[src/rtl/mini_risc_pkg.sv]
// Shared MINI-RISC front-end types: address width, reset vector and fetch FSM states.
package mini_risc_pkg;

   localparam int ADDR_W = 11;

   typedef logic [ADDR_W-1:0] addr_t;

   localparam addr_t RESET_VECTOR = 11'h000;

   typedef enum logic [1:0] {
      ST_RUN,
      ST_FLUSH,
      ST_HALT
   } fetch_state_e;

endpackage

[src/rtl/pc_fetch_sequencer_flush_timer.sv]
// Loadable down-counter: load wins over tick, counting stops at zero and done flags zero.
module flush_timer #(
   parameter int W = 2
) (
   input  logic         clk,
   input  logic         reset,
   input  logic         load,
   input  logic [W-1:0] load_val,
   input  logic         tick,
   output logic         done
);

   logic [W-1:0] cnt_q;
   logic [W-1:0] cnt_d;

   always_comb begin
      cnt_d = cnt_q;
      if (load) begin
         cnt_d = load_val;
      end else if (tick && (cnt_q != '0)) begin
         cnt_d = cnt_q - 1'b1;
      end
   end

   // NOTE: flops use non-blocking assignment so every register samples pre-edge values.
   always_ff @(posedge clk or posedge reset) begin
      if (reset) begin
         cnt_q <= '0;
      end else begin
         cnt_q <= cnt_d;
      end
   end

   assign done = (cnt_q == '0);

endmodule

[src/rtl/pc_fetch_sequencer.sv]
// Front-end fetch sequencer: owns the PC, redirects to branch targets with a flush
// window, captures link addresses and parks in HALT until reset.
module pc_fetch_sequencer
   import mini_risc_pkg::*;
#(
   parameter int    FLUSH_CYCLES = 2,
   parameter addr_t RESET_VECTOR = mini_risc_pkg::RESET_VECTOR
) (
   input  logic  clk,
   input  logic  reset,
   input  logic  stall,
   input  logic  redirect_en,
   input  addr_t redirect_addr,
   input  logic  link_en,
   input  logic  halt_req,
   output addr_t pc_out,
   output logic  fetch_valid,
   output logic  flush,
   output addr_t link_addr,
   output logic  halted
);

   localparam int CNT_W = $clog2(FLUSH_CYCLES + 1);
   localparam logic [CNT_W-1:0] FLUSH_LOAD = CNT_W'(FLUSH_CYCLES - 1);

   if ((FLUSH_CYCLES < 1) || (FLUSH_CYCLES > 7)) begin : g_bad_flush_cycles
      $error("pc_fetch_sequencer: FLUSH_CYCLES must be in 1..7");
   end

   fetch_state_e state_q, state_d;
   addr_t        pc_q, pc_d;
   addr_t        link_q, link_d;
   logic         valid_q, valid_d;
   logic         flush_q, flush_d;
   logic         halted_q, halted_d;
   logic         timer_load, timer_tick, timer_done;

   flush_timer #(
      .W (CNT_W)
   ) u_flush_timer (
      .clk      (clk),
      .reset    (reset),
      .load     (timer_load),
      .load_val (FLUSH_LOAD),
      .tick     (timer_tick),
      .done     (timer_done)
   );

   // NOTE: every signal gets a default first so no path leaves one unassigned (no latches).
   always_comb begin
      state_d    = state_q;
      pc_d       = pc_q;
      link_d     = link_q;
      valid_d    = valid_q;
      flush_d    = 1'b0;
      halted_d   = halted_q;
      timer_load = 1'b0;
      timer_tick = 1'b0;

      unique case (state_q)
         ST_RUN: begin
            if (halt_req) begin
               state_d  = ST_HALT;
               valid_d  = 1'b0;
               flush_d  = 1'b1;
               halted_d = 1'b1;
            end else if (redirect_en) begin
               state_d    = ST_FLUSH;
               pc_d       = redirect_addr;
               valid_d    = 1'b0;
               flush_d    = 1'b1;
               timer_load = 1'b1;
               if (link_en) begin
                  link_d = pc_q + addr_t'(1);
               end
            end else if (!stall) begin
               // The first fetch after reset presents the reset vector itself.
               pc_d    = valid_q ? pc_q + addr_t'(1) : pc_q;
               valid_d = 1'b1;
            end
         end
         ST_FLUSH: begin
            timer_tick = 1'b1;
            if (halt_req) begin
               state_d  = ST_HALT;
               valid_d  = 1'b0;
               flush_d  = 1'b1;
               halted_d = 1'b1;
            end else if (redirect_en) begin
               pc_d       = redirect_addr;
               valid_d    = 1'b0;
               flush_d    = 1'b1;
               timer_load = 1'b1;
            end else if (timer_done) begin
               state_d = ST_RUN;
               valid_d = 1'b1;
            end else begin
               valid_d = 1'b0;
               flush_d = 1'b1;
            end
         end
         ST_HALT: begin
            valid_d  = 1'b0;
            halted_d = 1'b1;
         end
         default: begin
            state_d = ST_RUN;
         end
      endcase
   end

   always_ff @(posedge clk or posedge reset) begin
      if (reset) begin
         state_q  <= ST_RUN;
         pc_q     <= RESET_VECTOR;
         link_q   <= '0;
         valid_q  <= 1'b0;
         flush_q  <= 1'b0;
         halted_q <= 1'b0;
      end else begin
         state_q  <= state_d;
         pc_q     <= pc_d;
         link_q   <= link_d;
         valid_q  <= valid_d;
         flush_q  <= flush_d;
         halted_q <= halted_d;
      end
   end

   assign pc_out      = pc_q;
   assign fetch_valid = valid_q;
   assign flush       = flush_q;
   assign link_addr   = link_q;
   assign halted      = halted_q;

endmodule

[config.mk]
export PLATFORM = ihp-sg13g2
export DESIGN_NAME = pc_fetch_sequencer
export DESIGN_NICKNAME = d
export VERILOG_FILES = /design/src/rtl/mini_risc_pkg.sv /design/src/rtl/pc_fetch_sequencer_flush_timer.sv /design/src/rtl/pc_fetch_sequencer.sv
export SDC_FILE = /design/constraint.sdc
export NUM_CORES = 1
export LEC_CHECK = 0
export ABC_AREA = 1
export BUFFER_PORTS_ARGS = -buffer_cell sg13g2_buf_2
export CAP_MARGIN = 20
export CORE_MARGIN = 25
export CORE_UTILIZATION = 55
export DETAILED_ROUTE_END_ITERATION = 12
export GPL_ROUTABILITY_DRIVEN = 0
export GPL_TIMING_DRIVEN = 0
export HOLD_SLACK_MARGIN = 0.08
export PLACE_DENSITY_LB_ADDON = 0.3
export SLEW_MARGIN = 10
export SYNTH_ARGS = -nofsm -noshare
export SYNTH_HDL_FRONTEND = slang
export SYNTH_SLANG_ARGS = --single-unit
[constraint.sdc]
create_clock -name clk -period 2.86 [get_ports clk]
set_input_delay 0 -clock clk [delete_from_list [all_inputs] [get_ports clk]]
set_output_delay 0 -clock clk [all_outputs]
set_load 0.05 [all_outputs]
==> results of run 1 <==
flip-flops by register name, summed over array words and instances, names as in the netlist:
register and cells:
fetch_valid 1, link_addr 11, state_q 2, pc_out 11
u_flush_timer.cnt_q 2, flush 1, halted 1
critical path, cell delays in order, from the launching register on:
cell and delay [ns]:
dfrbpq_1 0.25, nor2_1 0.16, nand2_1 0.12, inv_1 0.08, o21ai_1 0.06, nand2_1 0.06
buf_1 0.09, buf_1 0.17, buf_2 0.13, buf_1 0.17, a21o_1 0.15
kinds of logic (layout without fill, tap and decap cells):
group | Yosys count | count (layout) | synth area share [%]
compound gates | 42 | 42 | 15.4
buf+inv | 24 | 102 | 5.50
flops | 29 | 29 | 55.2
mux | 4 | 4 | 2.89
xor+xnor | 5 | 5 | 2.82
simple gates | 56 | 56 | 18.3
area by class of cell:
class	count	share of cell area (%)
flip-flops and latches	29	42.1
clock buffers	9	2.42
clock inverters	3	0.484
plain buffers	4	0.969
multi-input cells	107	30.0
repair buffers	66	20.7
inverters	20	3.23
report_power, final:
group	internal, W	total [W]	switching (W)
Sequential	0.000541	0.000547	0.00000638
Combinational	0.0000314	0.0000721	0.0000407
Clock	0.0000646	0.000158	0.0000932
Total	0.000637	0.000777	0.000140
metal layers:
metal	vias up	part of all wire (%)
Metal4	0	5.6
Metal1	710	-
Metal3	64	41
Metal5	-	0
Metal2	639	53
per-stage QoR:
step,setup slack [ns],instances,cell area (µm²)
detailed placement,1.34,210,3010
global route,1.14,238,3370
floorplan,1.51,160,2570
finish,1.31,238,3370
global placement,1.52,201,2950
CTS,1.31,238,3370
timing repair:
item                       in CTS  in global routing
hold buffers                   16                  0
setup endpoints to repair       0                  0
hold endpoints to repair       17                  0
final timing paths:
| path | from | end | slack [ns] |
|---|---|---|---|
| max in group asynchronous | reset | state_q[1] | 2.33 |
| worst min-delay path | reset | pc_out[3] | 0.24 |
| worst max-delay path | state_q[1] | pc_out[4] | 1.31 |
| worst max register to register | state_q[1] | pc_out[4] | 1.31 |
| worst min register to register | u_flush_timer.cnt_q[1] | u_flush_timer.cnt_q[1] | 0.29 |
| min in group clk | u_flush_timer.cnt_q[1] | u_flush_timer.cnt_q[1] | 0.29 |
layout by cell type (no fill, tap or decap), drive strengths merged:
master,netlist,layout
nor3,6,6
o21ai,14,14
xnor2,3,3
or2,1,1
nor2b,3,3
a21oi,22,22
a22oi,4,4
nand2,19,19
dlygate4sd3,0,16
nand3,7,7
mux2,4,4
buf,4,63
dfrbpq,29,29
a21o,2,2
xor2,2,2
inv,20,23
nand2b,2,2
nor2,14,14
nand4,2,2
and2,2,2
==> metrics.txt, run 1 <==
starting density of the core 59.2%; ANT cells 0; Top FF cell, synth dfrbpq_1; vias in the first global route 1,364; CTS tree built; clk_skew 0.00895 ns; final setup fails 0; Metal4 wire len 340 µm; pwr/cell area 230 nW/µm²; setup bufs post-CTS 0; cell with the most instances after synthesis dfrbpq_1; most used routing layer Metal2; Die Height 118 µm; clk slew on worst S/H paths 0.06 ns; Post-synth top cells dfrbpq_1, a21oi_1, inv_1; first-pass GRT wire length 9350 µm; Max Freq 645 MHz; Metal2 usage in global routing 17.2%; Slew @ Worst Pin 0.260 ns; Tapcells 0; Clock Latency Late Sink 0.24 ns; filler cell count 189; register area 1420 µm²; Seq/Total Area, Yosys 55.2%; CP max FO 8; synthesized flop and latch total 29; initial antenna violation count 0; GR Util Metal4 0%; CTS sink cnt 29; syn nets 177; HPWL after DPL 4480 µm; synthesis-to-layout area growth 30.9%; min Tclk post-route 1.55 ns; synthesized area 2570 µm²; max-cap viol count 0; area of the core 4350 µm²; 1st-pass router iterations 4; status completed; largest net degree at the start of global routing 9; count of cell types in the netlist 23; final hold slack 0.238 ns; critical path type flip-flop to flip-flop; Ports 42; Final Hold Fails 0; Resized cells post-CTS 0; overall power consumption 0.000777 W; Tcrit/Tclk final 54.2%; clock buffer depth 2; ratio of cells with drive above 1 in the final layout 23.5%; Layout Nets 254; WL Metal2 3220 µm; top cell type's share of synthesized area 55.2%; unrepaired setup endpoints after global routing no; antenna viol nets, final 0; FP Rows 17; Reg2Reg Depth 10; Die Area 14,000 µm²; Post-route DRC 0; drt wl/cell 25.4 µm; port buffer count 41; GR Util All Layers 6.27%; Syn Area/Cell 16.1 µm²; total number of vias 1,413; Num CTS Buffers 9; DIE WIDTH 118 µm; initial drt markers 113; H-tree Lvls 3; Metal3 routed WL 2500 µm; Mapped Cells 160; total wire length 6060 µm; startpoint types flip-flop; top cells by area, synth dfrbpq_1, a21oi_1, nand2_1; worst min-delay path class primary input to async pin; Critical Path Sink Type flip-flop; gr ovfl total 0; Setup TNS 0 ns; largest area contributor in the netlist dfrbpq_1; leakage power 84.2 nW; worst path required time 2.98 ns; vias per cell 5.94; Metal3 Resource Use GR 8.86%; clock root buffer buf_2; Synth Warn # 1; final slew viol count 0; multi-input logic area 1010 µm²; Arr. time, crit path 1.67 ns; final core occ 77.5%; maximum vdd drop 1990 µV; Slew HR 89.6%; max-fanout violation count 0
No activity file was read; power rests on OpenSTA's default activity.
==> run 2: changes to the inputs <==
--- a/config.mk
+++ b/config.mk
@@ -9,7 +9,7 @@
 export BUFFER_PORTS_ARGS = -buffer_cell sg13g2_buf_2
 export CAP_MARGIN = 20
 export CORE_MARGIN = 25
-export CORE_UTILIZATION = 55
+export CORE_UTILIZATION = 47
 export DETAILED_ROUTE_END_ITERATION = 12
 export GPL_ROUTABILITY_DRIVEN = 0
 export GPL_TIMING_DRIVEN = 0
==> constraint.sdc (replaced) <==
create_clock -name clk -period 1.4 [get_ports clk]
set_input_delay 0 -clock clk [delete_from_list [all_inputs] [get_ports clk]]
set_output_delay 0 -clock clk [all_outputs]
set_load 0.05 [all_outputs]
==> run 2 against run 1 <==
  * The flow now finishes with violations (setup timing)
  * Critical path depth fell by 3
  * Register-to-register slack got worse by 1.3 ns
  * Die area rose by 9.7%
  * Worst hold slack got worse by 0.15 ns
  * Flip-flop and latch count did not move
  * Total power rose by 120%
  * Maximum frequency rose by 11%
  * Critical endpoint is now pc_out[9]
==> metrics.txt, run 2 (same netlist as run 1, synthesis figures left out) <==
Post-route DRC 0 (unchanged); CP max FO 5 (was 8); vias per cell 5.85 (was 5.94); Final Hold Fails 0 (unchanged); Critical Path Sink Type flip-flop (unchanged); clk slew on worst S/H paths 0.04 ns (was 0.06 ns); failing checks setup timing; overall power consumption 0.00173 W (was 0.000777 W); initial drt markers 80 (was 113); unrepaired setup endpoints after global routing yes (was no); commonest non-fill, non-tap cells in the layout buf_2, dfrbpq_1, inv_1 (unchanged); area of the core 5270 µm² (was 4350 µm²); GR Util All Layers 5.52% (was 6.27%); total number of vias 1,422 (was 1,413); port buffer count 41 (unchanged); Max Freq 714 MHz (was 645 MHz); Layout Nets 259 (was 254); HPWL after DPL 4540 µm (was 4480 µm); worst path required time 1.50 ns (was 2.98 ns); most common cell after layout, fill and taps aside buf_2 (unchanged); maximum vdd drop 7980 µV (was 1990 µV); worst min-delay path class primary input to flip-flop (was primary input to async pin); Num CTS Buffers 9 (unchanged); crit path capture pc_out[9] (was pc_out[4]); largest net degree at the start of global routing 9 (unchanged); Clk pwr share 26.3% (was 20.3%); slack of the critical path -0.000642 ns (was 1.31 ns); starting density of the core 48.8% (was 59.2%); gr ovfl total 0 (unchanged); initial antenna violation count 0 (unchanged); clock root buffer buf_4 (was buf_2); DIE WIDTH 124 µm (was 118 µm); synthesis-to-layout area growth 35.5% (was 30.9%); FP Rows 19 (was 17); P_int 0.00142 W (was 0.000637 W); Slew HR 90.3% (was 89.6%); 1st-pass router iterations 4 (unchanged); pwr/cell area 495 nW/µm² (was 230 nW/µm²); R2R Path End pc_out[9] (was pc_out[4]); total wire length 6080 µm (was 6060 µm); Crit Reg-Reg Startpoint pc_out[0] (was state_q[1]); Logic pwr share 8.8% (was 9.3%); filler cell count 273 (was 189); Die Height 124 µm (was 118 µm); critical path type flip-flop to flip-flop (unchanged); Seq pwr share 64.9% (was 70.4%); final setup fails 1 (was 0); hold path depth 4; Die Area 15,400 µm² (was 14,000 µm²); clk_skew 0.00632 ns (was 0.00895 ns); leakage power 133 nW (was 84.2 nW); Net Sw Frac 18.1% (about the same); max-fanout violation count 0 (unchanged); Clock Latency Late Sink 0.22 ns (was 0.24 ns); final slew viol count 0 (unchanged); status finished, violations left (was completed); CP startpoint pc_out[0] (was state_q[1]); min Tclk post-route 1.40 ns (was 1.55 ns); R2R setup slack -0.0006 ns (was 1.31 ns); Reg2Reg Depth 7 (was 10); startpoint types flip-flop (unchanged); clock buffer depth 2 (unchanged); pre-CTS setup slack -0.0948 ns (was 1.34 ns); Slew @ Worst Pin 0.244 ns (was 0.260 ns); vias in the first global route 1,395 (was 1,364); drt wl/cell 25.0 µm (was 25.4 µm); Tapcells 0 (unchanged); antenna viol nets, final 0 (unchanged); ratio of cells with drive above 1 in the final layout 27.6% (was 23.5%); first-pass GRT wire length 9310 µm (was 9350 µm); Arr. time, crit path 1.50 ns (was 1.67 ns); Setup TNS -0.000642 ns (was 0 ns); Tcrit/Tclk final 100% (was 54.2%); CTS sink cnt 29 (unchanged); P_sw 0.000312 W (was 0.000140 W); max-cap viol count 0 (unchanged); Ports 42 (unchanged); ANT cells 0 (unchanged); CTS tree built (unchanged); H-tree Lvls 3 (unchanged)
run 2: cell count changes in the layout (fill, tap and decap cells not counted), moves of 2 or more:
cell and change:
a21oi_1 -2, a21oi_2 +2, buf_1 +3, buf_2 -8
buf_4 +11, dfrbpq_1 -4, dfrbpq_2 +4
run 2: worst min path at each step:
stage                           from  slack (ns)            to
floorplan                redirect_en        0.13         flush
global placement    redirect_addr[8]        0.22     pc_out[8]
detailed placement  redirect_addr[9]        0.22     pc_out[9]
CTS                          link_en        0.09  link_addr[7]
global route                 link_en        0.09  link_addr[7]
finish                       link_en        0.09  link_addr[7]
run 2: metal layers:
metal	track usage, %	vias up	wire, µm
Metal3	7.71	62	2420
Metal1	-	722	-
Metal2	15.3	638	3320
Metal4	0	0	340
Metal5	0	-	0
run 2: power groups by stage:
stage	clock (W)	sequential [W]	combinational, W
6_report	0.000454	0.00112	0.000152
5_1_grt	0.000497	0.00112	0.000163
4_1_cts	0.000460	0.00112	0.000146
3_5_place_dp	0	0.00113	0.000120
3_3_place_gp	0	0.00113	0.000113
2_1_floorplan	0	0.00116	0.0000430
run 2: through the flow:
stage / hold slack (ns) / cells / area (µm²) / utilization (%)
detailed placement: 0.218 / 210 / 3010 / 57.1
CTS: 0.0853 / 237 / 3410 / 64.6
global route: 0.0892 / 243 / 3490 / 66.2
finish: 0.0859 / 243 / 3490 / 66.2
global placement: 0.219 / 201 / 2950 / 55.9
floorplan: 0.135 / 160 / 2570 / -
run 2: cell type report:
| class | count | area, µm² | share of cell area, % |
|---|---|---|---|
| clock buffers | 9 | 131 | 3.74 |
| multi-input cells | 107 | 1030 | 29.5 |
| flip-flops and latches | 29 | 1430 | 40.9 |
| plain buffers | 4 | 32.7 | 0.936 |
| inverters | 20 | 109 | 3.12 |
| repair buffers | 71 | 742 | 21.3 |
| clock inverters | 3 | 16.3 | 0.468 |
run 2: what timing repair did:
item | 4_1_cts | 5_1_grt
endpoints found under the hold margin | 16 | 0
resized for setup | 3 | 10
hold buffers | 15 | 0
setup endpoints to repair | 8 | 12
setup buffers | 0 | 6
pin swaps | 0 | 6
run 2: critical path, cell delays in order (launching register included):
cell	delay (ns)
dfrbpq_2	0.20
nand2_2	0.07
nor3_2	0.15
nand4_1	0.26
nor3_2	0.21
xor2_1	0.20
nand2_1	0.11
a21oi_2	0.07
==> run 3: changes to the inputs <==
--- a/config.mk
+++ b/config.mk
@@ -5,14 +5,12 @@
 export SDC_FILE = /design/constraint.sdc
 export NUM_CORES = 1
 export LEC_CHECK = 0
-export ABC_AREA = 1
 export BUFFER_PORTS_ARGS = -buffer_cell sg13g2_buf_2
 export CAP_MARGIN = 20
 export CORE_MARGIN = 25
-export CORE_UTILIZATION = 47
+export CORE_UTILIZATION = 49
 export DETAILED_ROUTE_END_ITERATION = 12
 export GPL_ROUTABILITY_DRIVEN = 0
-export GPL_TIMING_DRIVEN = 0
 export HOLD_SLACK_MARGIN = 0.08
 export PLACE_DENSITY_LB_ADDON = 0.3
 export SLEW_MARGIN = 10
==> run 3 against run 2 <==
  * The run now ends clean
  * Wire length grew 6.4%
  * Cell count grew 7.8%
  * Synthesized area grew 16%
  * Combinational power grew to 4.3 times the previous value
  * Sequential power grew 19%
  * Worst setup slack gained 0.22 ns
  * Maximum frequency grew 18%
  * Non-clock buffer count shrank 1
  * Largest cell class unchanged
  * Highest routed layer unchanged
==> metrics.txt, run 3 <==
status completed (was finished, violations left); Final Hold Fails 0 (unchanged); 1st-pass router iterations 4 (unchanged); synthesis-to-layout area growth 26.0% (was 35.5%); most common cell after layout, fill and taps aside buf_2 (unchanged); area of the core 5840 µm² (was 5270 µm²); Tapcells 0 (unchanged); largest area contributor in the netlist dfrbpq_1 (unchanged); filler cell count 318 (was 273); final slew viol count 0 (unchanged); vias in the first global route 1,613 (was 1,395); Setup TNS 0 ns (was -0.000642 ns); critical path type flip-flop to flip-flop (unchanged); initial drt markers 127 (was 80); leakage power 151 nW (was 133 nW); ANT cells 0 (unchanged); Die Height 128 µm (was 124 µm); crit path cell chain nand4_1 -> nor3_1 -> nor3_1 -> nor4_1 (was nand2_2 -> nor3_2 -> nand4_1 -> nor3_2 -> xor2_1 -> nand2_1 -> a21oi_2); pre-CTS setup slack 0.247 ns (was -0.0948 ns); clock root buffer buf_4 (unchanged); slowest stage cell, crit path nand4_1 (unchanged); Ports 42 (unchanged); hold_buf cts 13 (was 15); Syn Area/Cell 15.8 µm² (was 16.1 µm²); total wire length 6470 µm (was 6080 µm); top cell type's share of synthesized area 47.7% (was 55.2%); total number of vias 1,576 (was 1,422); setup bufs post-CTS 0 (unchanged); clk slew on worst S/H paths 0.04 ns (about the same); mux contribution to synthesized area 1.22% (was 2.89%); worst path required time 1.48 ns (was 1.50 ns); count of cell types in the netlist 27 (was 23); Post-route DRC 0 (unchanged); largest net degree at the start of global routing 9 (unchanged); Tcrit/Tclk final 84.5% (was 100%); port buffer count 41 (unchanged); Clock Latency Late Sink 0.21 ns (was 0.22 ns); Top FF cell, synth dfrbpq_1 (unchanged); CTS sink cnt 29 (unchanged); top cells by area, synth dfrbpq_1, a21oi_1, xnor2_1 (was dfrbpq_1, a21oi_1, nand2_1); Slew @ Worst Pin 0.311 ns (was 0.244 ns); xor/xnor cell area share of the yosys netlist 4.88% (was 2.82%); Num CTS Buffers 9 (unchanged); startpoint types flip-flop (unchanged); clk_skew 0.00711 ns (was 0.00632 ns); cell with the most instances after synthesis dfrbpq_1 (unchanged); Logic pwr share 26.8% (was 8.8%); commonest non-fill, non-tap cells in the layout buf_2, dfrbpq_1, inv_1, nor2_1, buf_1 (was buf_2, dfrbpq_1, inv_1); max-cap viol count 0 (unchanged); min Tclk post-route 1.18 ns (was 1.40 ns); DIE WIDTH 128 µm (was 124 µm); Mapped Cells 188 (was 160); P_sw 0.000702 W (was 0.000312 W); Max Freq 845 MHz (was 714 MHz); Critical Path Sink Type flip-flop (unchanged); H-tree Lvls 3 (unchanged); antenna viol nets, final 0 (unchanged); maximum vdd drop 4060 µV (was 7980 µV); Metal3 routed WL 2820 µm (was 2420 µm); overall power consumption 0.00243 W (was 0.00173 W); Net Sw Frac 28.8% (was 18.1%); max-fanout violation count 0 (unchanged); slack of the critical path 0.217 ns (was -0.000642 ns); drt wl/cell 24.7 µm (was 25.0 µm); GR Util All Layers 5.69% (was 5.52%); largest family of logic cells by synthesized area simple AND/OR/NAND/NOR gates (unchanged); Die Area 16,400 µm² (was 15,400 µm²); CP max FO 7 (was 5); clock buffer depth 2 (unchanged); vias per cell 6.02 (was 5.85); initial antenna violation count 0 (unchanged); Metal4 wire len 144 µm (was 340 µm); Seq pwr share 54.8% (was 64.9%); syn nets 205 (was 177); simple-gate share of the synthesized area 24.9% (was 18.3%); Arr. time, crit path 1.26 ns (was 1.50 ns); Post-synth top cells dfrbpq_1, nor2_1, a21oi_1 (was dfrbpq_1, a21oi_1, inv_1); Clk pwr share 18.4% (was 26.3%); synthesized flop and latch total 29 (unchanged); HPWL after DPL 4990 µm (was 4540 µm); final setup fails 0 (was 1); Seq/Total Area, Yosys 47.7% (was 55.2%); Slew HR 87.6% (was 90.3%); Crit path largest cell delay 0.32 ns (was 0.26 ns); worst min-delay path class primary input to flip-flop (unchanged); starting density of the core 51.0% (was 48.8%); Layout Nets 278 (was 259); FP Rows 20 (was 19); synthesized area 2980 µm² (was 2570 µm²); Synth Warn # 1 (unchanged); compound-cell area share of the yosys netlist 15.0% (was 15.4%); first-pass GRT wire length 10,100 µm (was 9310 µm); WL Metal2 3500 µm (was 3320 µm); CTS tree built (unchanged); pwr/cell area 648 nW/µm² (was 495 nW/µm²); cell repeated most along the worst path nor3_1 (was nor3_2); unrepaired setup endpoints after global routing no (was yes); gr ovfl total 0 (unchanged); Resized cells post-CTS 0 (was 3); P_int 0.00173 W (was 0.00142 W); ratio of cells with drive above 1 in the final layout 21.0% (was 27.6%)
## run 3: changes by cell type in the layout (fill, tap and decap cells not counted), sizes merged, moves of 5 or more
cell	previous run	this run
a21oi	22	16
a221oi	0	5
and4	0	5
inv	23	18
nand2	19	7
nand3	7	12
nand3b	0	6
nor2	14	19
xnor2	3	10
## run 3: worst paths after layout
path,from,end,cells past startpoint,slack [ns]
max,pc_out[2],pc_out[9],4,0.22
min,redirect_en,pc_out[6],4,0.11
max reg2reg,pc_out[2],pc_out[9],4,0.22
min reg2reg,u_flush_timer.cnt_q[1],u_flush_timer.cnt_q[1],1,0.30
max in group asynchronous,reset,pc_out[5],4,0.85
min in group asynchronous,reset,link_addr[2],2,0.15
## run 3: power groups by stage
stage	combinational [W]	clock [W]	sequential, W
6_report	0.000652	0.000447	0.00133
5_1_grt	0.000706	0.000489	0.00135
4_1_cts	0.000660	0.000456	0.00134
3_5_place_dp	0.000633	0	0.00135
3_3_place_gp	0.000634	0	0.00134
2_1_floorplan	0.000248	0	0.00153
## run 3: layout make-up
cell class / count / area [µm²] / area share, %
sequential: 29 / 1420 / 37.9
clock buffer: 9 / 131 / 3.48
clock inverter: 3 / 16.3 / 0.435
multi-input combinational: 132 / 1370 / 36.5
timing repair buffer: 74 / 735 / 19.6
inverter: 15 / 81.6 / 2.18
## run 3: kinds of logic after synthesis
group,after synthesis
AND/OR/NAND/NOR,77
AO/OA/AOI/OAI,43
flip-flops,29
buffers and inverters,27
XOR/XNOR,10
multiplexers,2
## run 3: per-layer routing
metal / global-route usage [%] / share of wire [%]
Metal2: 14.8 / 54
Metal4: 0 / 2.2
Metal5: 0 / 0
Metal3: 8.69 / 44
## run 3: worst max-delay path: cells and delay by family, from the launching register on
kind	cells	cell delay, ns
simple gates	4	0.80
flops	1	0.25
## run 3: stage by stage
stage | instance area [µm²] | cells | util (%) | hold slack, ns
6_report | 3750 | 262 | 64.2 | 0.112
5_1_grt | 3750 | 262 | 64.2 | 0.126
4_1_cts | 3750 | 262 | 64.2 | 0.101
3_5_place_dp | 3390 | 237 | 58.1 | 0.205
3_3_place_gp | 3390 | 237 | 58.1 | 0.197
2_1_floorplan | 2980 | 188 | - | 0.126
